$ cat src/rtl/led_frame_sched.sv
// rtl/led_frame_sched.sv - LED strip frame scheduler: refresh pacing, filler/PHY handshake, watchdog, latch gap.
// Optional skipped-refresh counter is built only when LED_SCHED_DROP_CNT_EN is defined.
module led_frame_sched #(
    parameter int REFRESH_CYCLES = 1000000,
    parameter int LATCH_CYCLES   = 15000,
    parameter int TIMEOUT_CYCLES = 2000000,
    parameter int CNT_W          = 24
) (
    input  logic       clk,
    input  logic       rstn,
    input  logic       enable,
    input  logic       mean_valid,
    input  logic       send_start_in,
    input  logic       phy_done,
    output logic       fill_en,
    output logic       fill_start,
    output logic       busy,
    output logic       frame_done,
    output logic       timeout_err,
    output logic [7:0] drop_cnt
);

    typedef enum logic [2:0] {
        IDLE,
        ARM,
        WAIT_DATA,
        WAIT_SEND,
        WAIT_PHY,
        LATCH,
        HOLD
    } state_t;

    localparam logic [CNT_W-1:0] REF_LAST = CNT_W'(REFRESH_CYCLES - 1);
    localparam logic [CNT_W-1:0] TO_LAST  = CNT_W'(TIMEOUT_CYCLES - 1);
    localparam logic [CNT_W-1:0] LAT_LAST = CNT_W'(LATCH_CYCLES - 1);
    localparam logic [CNT_W-1:0] LAT_PRE  = CNT_W'(LATCH_CYCLES - 2);

    state_t           state;
    logic [CNT_W-1:0] ref_cnt;
    logic [CNT_W-1:0] cnt;
    logic             frame_to;
    logic             tick;
    logic             wd_hit;

    assign tick   = (ref_cnt == REF_LAST);
    assign wd_hit = (cnt == TO_LAST);

    // Refresh timer restarts with every IDLE->ARM so the first frame sets the phase
    always_ff @(posedge clk or negedge rstn) begin
        if (!rstn) begin
            ref_cnt <= '0;
        end else if (!enable || state == IDLE || tick) begin
            ref_cnt <= '0;
        end else begin
            ref_cnt <= ref_cnt + 1'b1;
        end
    end

    // cnt is shared: watchdog in the WAIT_* states, gap timer in LATCH
    always_ff @(posedge clk or negedge rstn) begin
        if (!rstn) begin
            state       <= IDLE;
            cnt         <= '0;
            frame_to    <= 1'b0;
            fill_en     <= 1'b0;
            fill_start  <= 1'b0;
            busy        <= 1'b0;
            frame_done  <= 1'b0;
            timeout_err <= 1'b0;
        end else begin
            fill_en    <= 1'b0;
            fill_start <= 1'b0;
            frame_done <= 1'b0;
            case (state)
                IDLE: begin
                    if (enable) begin
                        state    <= ARM;
                        fill_en  <= 1'b1;
                        busy     <= 1'b1;
                        frame_to <= 1'b0;
                    end
                end
                ARM: begin
                    state <= WAIT_DATA;
                    cnt   <= '0;
                end
                WAIT_DATA: begin
                    if (mean_valid) begin
                        state      <= WAIT_SEND;
                        fill_start <= 1'b1;
                        cnt        <= '0;
                    end else if (wd_hit) begin
                        state       <= LATCH;
                        cnt         <= '0;
                        frame_to    <= 1'b1;
                        timeout_err <= 1'b1;
                    end else begin
                        cnt <= cnt + 1'b1;
                    end
                end
                WAIT_SEND: begin
                    if (send_start_in) begin
                        state <= WAIT_PHY;
                        cnt   <= '0;
                    end else if (wd_hit) begin
                        state       <= LATCH;
                        cnt         <= '0;
                        frame_to    <= 1'b1;
                        timeout_err <= 1'b1;
                    end else begin
                        cnt <= cnt + 1'b1;
                    end
                end
                WAIT_PHY: begin
                    // phy_done is tested first so a same-cycle expiry is not an error
                    if (phy_done) begin
                        state <= LATCH;
                        cnt   <= '0;
                    end else if (wd_hit) begin
                        state       <= LATCH;
                        cnt         <= '0;
                        frame_to    <= 1'b1;
                        timeout_err <= 1'b1;
                    end else begin
                        cnt <= cnt + 1'b1;
                    end
                end
                LATCH: begin
                    if (cnt == LAT_PRE && !frame_to) begin
                        frame_done <= 1'b1;
                    end
                    if (cnt == LAT_LAST) begin
                        cnt   <= '0;
                        busy  <= 1'b0;
                        state <= enable ? HOLD : IDLE;
                    end else begin
                        cnt <= cnt + 1'b1;
                    end
                end
                HOLD: begin
                    if (!enable) begin
                        state <= IDLE;
                    end else if (tick) begin
                        state    <= ARM;
                        fill_en  <= 1'b1;
                        busy     <= 1'b1;
                        frame_to <= 1'b0;
                    end
                end
                default: begin
                    state <= IDLE;
                    busy  <= 1'b0;
                end
            endcase
            if (!enable) begin
                timeout_err <= 1'b0;
            end
        end
    end

`ifdef LED_SCHED_DROP_CNT_EN
    always_ff @(posedge clk or negedge rstn) begin
        if (!rstn) begin
            drop_cnt <= 8'd0;
        end else if (state == IDLE && enable) begin
            drop_cnt <= 8'd0;
        end else if (tick && state != HOLD && drop_cnt != 8'hFF) begin
            drop_cnt <= drop_cnt + 8'd1;
        end
    end
`else
    assign drop_cnt = 8'd0;
`endif

endmodule

$ cat config.mk
export PLATFORM = asap7
export DESIGN_NAME = led_frame_sched
export DESIGN_NICKNAME = d
export VERILOG_FILES = /design/src/rtl/led_frame_sched.sv
export SDC_FILE = /design/constraint.sdc
export NUM_CORES = 1
export LEC_CHECK = 0
export ABC_CLOCK_PERIOD_IN_PS = 560
export BUFFER_PORTS_ARGS = -buffer_cell BUFx2_ASAP7_75t_R
export CAP_MARGIN = 20
export CORE_AREA = 1 1 11.9 9.4
export CORNER = WC
export DETAILED_ROUTE_END_ITERATION = 16
export DIE_AREA = 0 0 12.9 10.4
export PLACE_DENSITY = 0.79
export SLEW_MARGIN = 20
export SYNTH_ARGS = -nofsm -noshare
export SYNTH_HDL_FRONTEND = slang
export SYNTH_SLANG_ARGS = --single-unit
$ cat constraint.sdc
# times in ps, capacitances in fF
create_clock -name clk -period 560 [get_ports clk]
set_input_delay 84 -clock clk [delete_from_list [all_inputs] [get_ports clk]]
set_output_delay 84 -clock clk [all_outputs]
set_load 0.5 [all_outputs]
; Word-level counts from Yosys, hierarchy flattened
; Index checks and enable logic that the tools add are counted.
[totals]
ff_bits = 57
latch_bits = 0
ramBits = 0
rom_bits = 0
inputBits = 6
word_cells = 91
memories = 0
[classes]
add_sub_neg = 2
mul = 0
div_mod_pow = 0
magnitude_cmp = 0
n_eq_ne = 22
n_shift = 0
muxes = 44
n_bitwise = 1
reduce_logical = 13
[op_table]
columns = cell, count
row1 = 24-bit 2-to-1 mux, 6
row2 = 24-bit case mux with 5 select lines, 1
row3 = 24-bit by 1-bit adder with 24-bit output (second input constant), 2
row4 = 24-bit by 14-bit equality test with 1-bit output (second input constant), 2
row5 = 3-bit 2-to-1 mux, 9
row6 = 24-bit by 20-bit equality test with 1-bit output (second input constant), 1
row7 = 24-bit by 21-bit equality test with 1-bit output (second input constant), 1
row8 = 1-bit 2-to-1 mux, 23
row9 = 3-bit case mux with 7 select lines, 1
row10 = 2-bit != test (second input constant), 7
row11 = 3-bit != test (second input constant), 4
row12 = 5-bit nonzero test, 2
row13 = 3-bit equality test (second input constant), 3
row14 = 7-bit AND reduction, 1
row15 = 3-bit by 2-bit equality test with 1-bit output (second input constant), 2
row16 = 1-bit case mux with 5 select lines, 1
row17 = 5-bit AND reduction, 1
row18 = 4-bit by 1-bit != test with 1-bit output (second input constant), 1
row19 = 1-bit case mux with 4 select lines, 1
row20 = 4-bit AND reduction, 1
row21 = 4-bit OR reduction, 1
row22 = 3-bit by 1-bit equality test with 1-bit output (second input constant), 1
row23 = 3-bit logical NOT, 1
row24 = 1-bit case mux with 3 select lines, 1
row25 = 6 further kinds, 8

; Depth between registers and ports, before layout
; Gate-level depths: netlist of the first run.
[depth]
ltp_word = 5
depth_mapped = 9
ltp_nobuf = 6

; Worst setup path before layout of the first run
; OpenSTA, ideal clock, no wires.
[synth_timing]
path_type = register to register
start = register cnt[1]
end = register cnt[18]
setup_ps = 33.4
arrival_time_ps = 509.8
slack_ps = 16.8
stages_incl_launch_ff = 8
n_path_buf = 1
synth_period_minus_slack_ps = 543.2
cell_sequence = DFFASRHQNx1 OR5x1 OR5x1 BUFx6f OR4x1 OR4x1 XOR2x2 AND2x4
[synth_between]
elab_chain_len = 4
word_cells_on_any_way = 9
[synth_lines]
columns = item, line_no
row1 = from (decl), 40  ; logic [CNT_W-1:0] cnt;
row2 = from (signal assigned), 98  ; cnt <= cnt + 1'b1;
row3 = from (signal assigned), 111  ; cnt <= cnt + 1'b1;
row4 = from (signal assigned), 125  ; cnt <= cnt + 1'b1;
row5 = 24-bit by 1-bit adder with 24-bit output / 24-bit by 21-bit equality test with 1-bit output (equally long branches), --
row6 = 24-bit 2-to-1 mux, "92, 105, 119"
row7 = 24-bit 2-to-1 mux (on tied branches), "116, 102, 88"
row8 = 24-bit case mux with 5 select lines (*), 74  ; case (state)
; Every way passes the cells marked *; elsewhere a longest branch is shown, timed or not.
; A chain may end at the register's enable or synchronous reset.

; Worst setup path after layout of the first run
[layout_timing]
start = register cnt[3]
end = register cnt[18]
; Same word-level chain as after synthesis.

==> results of run 1 <==
## cell type report
type	count	area share
Multi-Input combinational cell	227	0.425
Clock inverter	4	0.00745
Tie cell	65	0.0519
Tap cell	60	0.0319
Timing Repair Buffer	35	0.0471
Sequential cell	57	0.395
Inverter	20	0.0160
Clock buffer	12	0.0256
## registers in the layout (all words and copies together) (netlist names)
name / flops
ref_cnt: 24
frame_to: 1
timeout_err: 1
state: 3
busy: 1
frame_done: 1
fill_start: 1
cnt: 24
fill_en: 1
## power groups by stage
stage | logic (mW) | registers [mW] | clock network, mW
2_1_floorplan | 0.00598 | 0.0573 | 0
3_3_place_gp | 0.00874 | 0.0571 | 0
3_5_place_dp | 0.00883 | 0.0571 | 0
4_1_cts | 0.00881 | 0.0555 | 0.0778
5_1_grt | 0.00963 | 0.0554 | 0.0810
6_report | 0.00890 | 0.0555 | 0.0771
## final timing paths
path,startpoint,end,slack [ps],cells after the start
hold reg to reg,frame_to,frame_to,85,1
max in group asynchronous,rstn,ref_cnt[15],387,2
min in group clk,mean_valid,fill_start,33,3
setup reg to reg,cnt[3],cnt[18],14,6
hold / removal,rstn,ref_cnt[18],29,1
setup / recovery,cnt[3],cnt[18],14,6
## cells in the mapped netlist, drive strengths merged
master	number
OAI21	12
NAND2	25
AND3	30
XNOR2	4
INV	20
OA21	6
OR5	7
OR3	26
AO32	2
XOR2	15
TIELO	1
NAND3	1
AO221	1
DFFASRHQN	57
BUF	25
NOR2	7
TIEHI	1
AND2	25
AND5	3
AOI21	5
AO21	9
NOR3	3
OA211	5
AND4	11
OR2	12
AO22	1
OR4	17
## layer usage
| metal | up-vias | routed length, um | track usage |
|---|---|---|---|
| M7 | - | 0 | 0 |
| M6 | 0 | 0 | 0 |
| M5 | 0 | 14 | 0.0153 |
| M4 | 19 | 95 | 0.0277 |
| M3 | 235 | 376 | 0.140 |
| M2 | 1831 | 307 | 0.183 |
| M1 | 1251 | - | - |
## cells by family after synthesis
group,count (synthesis),share of synthesized area
AO/OA/AOI/OAI,41,0.0935
XOR/XNOR,19,0.0637
buffers and inverters,45,0.0600
flip-flops,57,0.451
other,2,0.00183
AND/OR/NAND/NOR,167,0.330
## worst max-delay path, delay by kind of cell (launching register included)
family           cells  cell delay, ps
XOR/XNOR             1              53
flip-flops           1              99
AND/OR/NAND/NOR      5             362
## through the flow
step / area (sq um) / power (mW) / util
after floorplan: 50.6 / 0.0633 / -
after global placement: 53.0 / 0.0658 / 0.602
after detailed placement: 53.0 / 0.0659 / 0.602
after CTS: 54.8 / 0.142 / 0.623
after global routing: 54.8 / 0.146 / 0.623
final: 54.8 / 0.142 / 0.623
==> reports/metrics.csv, run 1 <==
metric;value;unit
synth_top_cells_by_area;DFFASRHQNx1, AND3x1, XOR2x2;
clkLatencyLatePin;90;ps
nNetsFinal;421;
syn2layout_area_growth;14.4;%
drtPass1Iterations;2;
synth_cell_type_count;30;
synth_seq_cells;57;
seqPwrFrac;0.392;
place_ws;25.4;ps
yosysWarnings;1;
cts.sinks;57;
nFillCells;470;
slew-limit-headroom;0.344;
dieHeight;10.4;um
regArea;21.6;sq um
yosys.area.top_type;DFFASRHQNx1;
hold_viol;0;
drive_above_1_share;0.281;
setup_violations;0;
hold_buffers;0;
critPathLaunchType;flip-flop;
post-place-cells;464;
ir_drop;0.00142;V
internal_power;0.0966;mW
routed_via_density;6.95;
cts_root_buf;BUFx4;
fin_ws;14.4;ps
core-area;87.9;sq um
route.vias.total;3336;
die-area;134;sq um
syn-cell-area;47.9;sq um
final_cell_mix;DFFASRHQNx1, TIEHIx1, BUFx2;
grt_max_degree;47;
cts_tree;built;
diodes;0;
path_class;reg2reg;
clockPowerShare;0.545;
rsz0062_at_grt;false;
maxCapViolCount;0;
p_switching;0.0443;mW
wl;794;um
hold_ws;29.5;ps
fin_worst_skew;6.90;ps
finalCriticalPeriod;546;ps
synth.avg_cell_area;0.145;sq um
synth.yosys.seq_area_share;0.451;
dp_hpwl;584;um
multi_input_area;23.3;sq um
ant_nets;0;
switching_share;0.313;
outcome;finished, final reports clean;
grt_usage;0.0743;
worst_pin_slew;210;ps
clk_pin_slew_worst_paths;31;ps
drt-initial-drc-count;42;
cts_max_level;3;
start_util;0.544;
yosysTopAreaCellShare;0.451;
cp_max_fo;7;
post-route-period-util;0.974;
cts_setup_buffers;0;
pin_count;19;
synth_cells;331;
grt_pass1_vias;2935;
required;618;ps
cts_resized;0;
drc_errors;0;
setup_tns;0;ps
rows;30;
min_path_type;in2async;
slowest_stage;OR5x1;
cts_max_path_buffers;2;
wl_per_cell;1.65;um
crit_path_max_incr_delay;105;ps
max_freq;1830;MHz
endpoint_kind;flip-flop;
grt_overflow;0;
crit_path_cell_trace;OR5x1 > OR5x1 > OR4x1 > OR4x1 > XOR2x2 > AND2x4;
power_leakage;610;nW
port_buffers;10;
dieWidth;12.9;um
worst_ep_arrival_time;604;ps
gp_congestion;0.562;
grt_pass1_wl;1320;um
cts_buffers;9;
p_per_area;2580;mW/mm^2
slew_viol_final;0;
p_comb_frac;0.063;
stdcell_count;480;
(Power assumes the default switching activity.)
==> run 2, diff against run 1 <==
- ABC_AREA: unset -> 1
- CORE_AREA: 1 1 11.9 9.4 -> 1 1 13.8 10.8
- DIE_AREA: 0 0 12.9 10.4 -> 0 0 14.8 11.8
- HOLD_SLACK_MARGIN: unset -> 8.0
- PLACE_DENSITY: 0.79 -> 0.78
==> run 2 against run 1 <==
Total power is 5.1% higher. Non-clock buffer count is 20 lower. Critical path type unchanged. Highest routed layer unchanged. Final cell count is 38% higher.
==> reports/metrics.csv, run 2 <==
metric;value;unit
cp_common_cell;NOR2x2;
min_path_type;in2async;
wl_m3;476;um
max_freq;2020;MHz
nNetsFinal;590;
hold_ws;30.8;ps
cts_resized;0;
core-area;124;sq um
synth_cells;519;
path_class;reg2reg;
p_per_area;2100;mW/mm^2
clk_pin_slew_worst_paths;30;ps
place_ws;73.6;ps
cp_max_fo;24;
route.m4.wl;140;um
crit_path_max_incr_delay;116;ps
grt_overflow;0;
syn-cell-area;65.6;sq um
hold_buffers;0;
rsz0062_at_grt;false;
synth.most_common_cell;NAND2x1;
drtPass1Iterations;5;
route.vias.total;4197;
yosysTopAreaCellShare;0.330;
ant_nets;0;
fin_ws;65.5;ps
crit_path_cell_trace;NOR2x2 > NAND2x2 > NOR2x2 > NAND2x1 > NOR2x1 > OA21x2 > OAI21x1;
die-area;175;sq um
synth.avg_cell_area;0.126;sq um
required;612;ps
endpoint_kind;flip-flop;
grt_usage;0.0808;
stdcell_area;71.0;sq um
rows;36;
worst_ep_arrival_time;547;ps
dieWidth;14.8;um
grt_pass1_vias;3709;
port_buffers;10;
wl_m2;466;um
hold_viol;0;
rr_worst_depth;7;
synth_compound_area_frac;0.0985;
syn2layout_area_growth;8.23;%
power_leakage;772;nW
cts_setup_buffers;0;
top_regs;cnt: 24 flops, ref_cnt: 24 flops, state: 3 flops;
cts_root_buf;BUFx4;
synthFlopType;DFFASRHQNx1;
finalCriticalPeriod;494;ps
clkLatencyLatePin;88;ps
power;0.149;mW
drt-initial-drc-count;63;
cts_max_level;3;
synth_top_cells_by_area;DFFASRHQNx1, NAND2x1, NOR2x1;
start_util;0.529;
wl_per_cell;1.66;um
final_common_cell;NAND2x1;
slowest_stage;DFFASRHQNx1;
async_flop_share;1.00;
cts_max_path_buffers;2;
grt_max_degree;49;
netlist_top_cells_count;NAND2x1, INVx1, NOR2x1, DFFASRHQNx1, OAI21x1;
r2r_setup_slack;66;ps
dpl_cell_area;68.9;sq um
drc_errors;0;
cts_tree;built;
synth_fa_ha_area_frac;0;
ir_drop;0.000712;V
drive_above_1_share;0.175;
slew-limit-headroom;0.302;
synthXorXnorAreaFrac;0.0636;
wl;1100;um
slew_viol_final;0;
synth.yosys.seq_area_share;0.330;
fin_worst_skew;5.41;ps
synth_comb_area_leader;simple AND/OR/NAND/NOR gates;
cts.sinks;57;
setup_tns;0;ps
routed_via_density;6.35;
dp_hpwl;862;um
synth_seq_cells;57;
diodes;0;
yosysWarnings;1;
cts_buffers;9;
dieHeight;11.8;um
pin_count;19;
critPathLaunchType;flip-flop;
setup_violations;0;
post-route-period-util;0.883;
final_cell_mix;NAND2x1, INVx1, NOR2x1;
grt_pass1_wl;1790;um
yosys.area.top_type;DFFASRHQNx1;
gp_congestion;0.573;
synth-simple-area-share;0.417;
worst_pin_slew;224;ps
maxCapViolCount;0;
synth_cell_type_count;31;
outcome;finished, final reports clean;
run 2: cell types whose count changed in the layout (fill, tap and decap cells not counted), moves of 18 or more:
cell     before  now
NOR2x1        7   63
INVx1        20   72
OR3x1        26    5
NAND2x1      25  102
OAI21x1      12   39
BUFx2        34   16
run 2: per-layer routing:
metal  part of all wire  global-route usage
M7                    0                   0
M4                 0.13              0.0154
M5                0.015              0.0199
M2                 0.42               0.224
M6                    0                   0
M3                 0.43               0.140
run 2: area by class of cell:
cell class | count | area (sq um)
fill | 619 | 52.9
multi-input combinational | 361 | 38.0
sequential | 57 | 21.6
inverter | 75 | 3.32
tie | 65 | 2.84
tap | 72 | 2.10
clock buffer | 16 | 2.03
timing repair buffer | 15 | 1.11
run 2: logic make-up (layout without fill, tap and decap cells):
| group | after synthesis | after routing |
|---|---|---|
| AOI/OAI and AO/OA | 56 | 56 |
| buffers and inverters | 99 | 106 |
| DFF | 57 | 57 |
| other | 2 | 65 |
| xor gates and xnor gates | 26 | 26 |
| and+or+nand+nor | 279 | 279 |
run 2: path summary, 6_finish.rpt:
| path | start | to |
|---|---|---|
| setup / recovery | cnt[0] | cnt[21] |
| hold / removal | rstn | cnt[9] |
| setup reg to reg | cnt[0] | cnt[21] |
| hold reg to reg | timeout_err | timeout_err |
| max in group asynchronous | rstn | cnt[20] |
| min in group clk | mean_valid | fill_start |
run 2: power by group:
group	switching (mW)	internal (mW)
registers	0.000427	0.0540
logic	0.00632	0.00143
clock network	0.0339	0.0520
run 2: metrics by stage:
step | instances | util
after global placement | 645 | 0.556
after global routing | 661 | 0.573
after floorplan | 582 | -
after CTS | 661 | 0.573
after detailed placement | 645 | 0.556
final | 661 | 0.573
run 2: worst max-delay path, delay by kind of cell (launching register included):
| family | cells | cell delay [ps] |
|---|---|---|
| simple gates | 5 | 189 |
| compound gates | 2 | 142 |
| flops | 1 | 116 |
==> run 3, diff against run 2 <==
==> constraint.sdc (replaced) <==
# times in ps, capacitances in fF
create_clock -name clk -period 560 [get_ports clk]
set_input_delay 112 -clock clk [delete_from_list [all_inputs] [get_ports clk]]
set_output_delay 112 -clock clk [all_outputs]
set_load 0.5 [all_outputs]
==> run 3 against run 2 <==
Global-route usage is 0.16 points higher. Sequential share of layout area is essentially flat. Wire length is 2.1% higher. Flip-flop and latch count stayed put. Maximum frequency is 0.11% lower. Die area is the same. Sequential power about the same. Final cell count did not move.
==> reports/metrics.csv, run 3 (same netlist as run 2, synthesis figures left out) <==
metric;value;unit
cts_max_path_buffers;2;
internal_power;0.105;mW
critPathLaunchType;flip-flop;
seqPwrFrac;0.369;
fin_worst_skew;6.63;ps
diodes;0;
cts_buffers;9;
p_comb_frac;0.057;
cts_max_level;3;
drtPass1Iterations;6;
stdcell_count;661;
max_freq;2020;MHz
setup_tns;0;ps
hold_viol;0;
top_regs;cnt: 24 flops, ref_cnt: 24 flops, state: 3 flops;
p_per_area;2080;mW/mm^2
ir_drop;0.000692;V
clockPowerShare;0.574;
routed_via_density;6.46;
regArea;21.6;sq um
finalCriticalPeriod;495;ps
grt_max_degree;49;
power_leakage;771;nW
syn2layout_area_growth;8.12;%
stdcell_area;70.9;sq um
port_buffers;10;
dpl_cell_area;68.9;sq um
setup_violations;0;
cts.sinks;57;
path_class;reg2reg;
start_util;0.529;
route.vias.total;4267;
wl_per_cell;1.70;um
final_cell_mix;NAND2x1, INVx1, NOR2x1;
cts_tree;built;
outcome;finished, final reports clean;
required;639;ps
gp_congestion;0.568;
p_switching;0.0417;mW
dieHeight;11.8;um
multi_input_area;38.0;sq um
drive_above_1_share;0.175;
slew-limit-headroom;0.260;
endpoint_kind;flip-flop;
drt-initial-drc-count;102;
grt_pass1_wl;1840;um
rsz0062_at_grt;false;
post-place-cells;645;
cts_setup_buffers;0;
pin_count;19;
switching_share;0.283;
nNetsFinal;590;
rows;36;
wl;1120;um
slew_viol_final;0;
grt_usage;0.0824;
grt_pass1_vias;3832;
cts_root_buf;BUFx4;
worst_ep_arrival_time;574;ps
maxCapViolCount;0;
clkLatencyLatePin;89;ps
min_path_type;in2async;
dieWidth;14.8;um
cts_resized;0;
final_common_cell;NAND2x1;
post-route-period-util;0.884;
die-area;175;sq um
cp_max_fo;24;
core-area;124;sq um
drc_errors;0;
worst_pin_slew;237;ps
ant_nets;0;
grt_overflow;0;
nFillCells;648;
hold_buffers;0;
clk_pin_slew_worst_paths;31;ps
fin_ws;65.0;ps
dp_hpwl;861;um
place_ws;73.4;ps
-- run 3: cell count changes in the layout (fill, tap and decap cells not counted) --
cell	previous run	this run
BUFx8	2	0
BUFx10	3	4
BUFx2	16	17
-- run 3: per-stage QoR --
| step | utilization | hold slack [ps] | total power, mW |
|---|---|---|---|
| final | 0.572 | 53.6 | 0.148 |
| after global routing | 0.572 | 62.7 | 0.152 |
| after CTS | 0.572 | 61.8 | 0.148 |
| after detailed placement | 0.556 | 87.4 | 0.0643 |
| after global placement | 0.556 | 85.7 | 0.0642 |
| after floorplan | - | 81.4 | 0.0625 |
-- run 3: area by class of cell --
class	instances	share of cell area
Inverter	75	0.0469
Sequential cell	57	0.305
Timing Repair Buffer	15	0.0156
Tap cell	72	0.0296
Multi-Input combinational cell	361	0.535
Clock buffer	16	0.0276
Tie cell	65	0.0401
-- run 3: routing by layer --
metal,wire length (um),global-route usage,share of wire
M7,0,0,0
M6,0,0,0
M5,18,0.0172,0.016
M4,130,0.0214,0.12
M3,493,0.147,0.44
M2,481,0.220,0.43
-- run 3: critical path, stage by stage, from the launching register on --
cell and delay [ps]:
DFFASRHQNx1 125, INVx2 38, NOR2x1 48, NAND2x1 42, INVx1 30, OAI21x1 30
OA21x2 126, OAI21x1 36
-- run 3: path summary, 6_finish.rpt --
| path | depth (start not counted) | slack, ps | to | startpoint |
|---|---|---|---|---|
| worst max-delay path | 7 | 65 | cnt[20] | state[1] |
| worst min-delay path | 1 | 54 | cnt[9] | rstn |
| worst max register to register | 7 | 65 | cnt[20] | state[1] |
| worst min register to register | 1 | 86 | timeout_err | timeout_err |
| max in group asynchronous | 2 | 370 | ref_cnt[20] | rstn |
| min in group clk | 3 | 64 | fill_start | mean_valid |
-- run 3: power by group through the flow --
stage / clock (mW) / combinational, mW / sequential (mW)
2_1_floorplan: 0 / 0.00649 / 0.0560
3_3_place_gp: 0 / 0.00820 / 0.0560
3_5_place_dp: 0 / 0.00830 / 0.0560
4_1_cts: 0.0855 / 0.00833 / 0.0545
5_1_grt: 0.0885 / 0.00913 / 0.0545
6_report: 0.0848 / 0.00843 / 0.0545
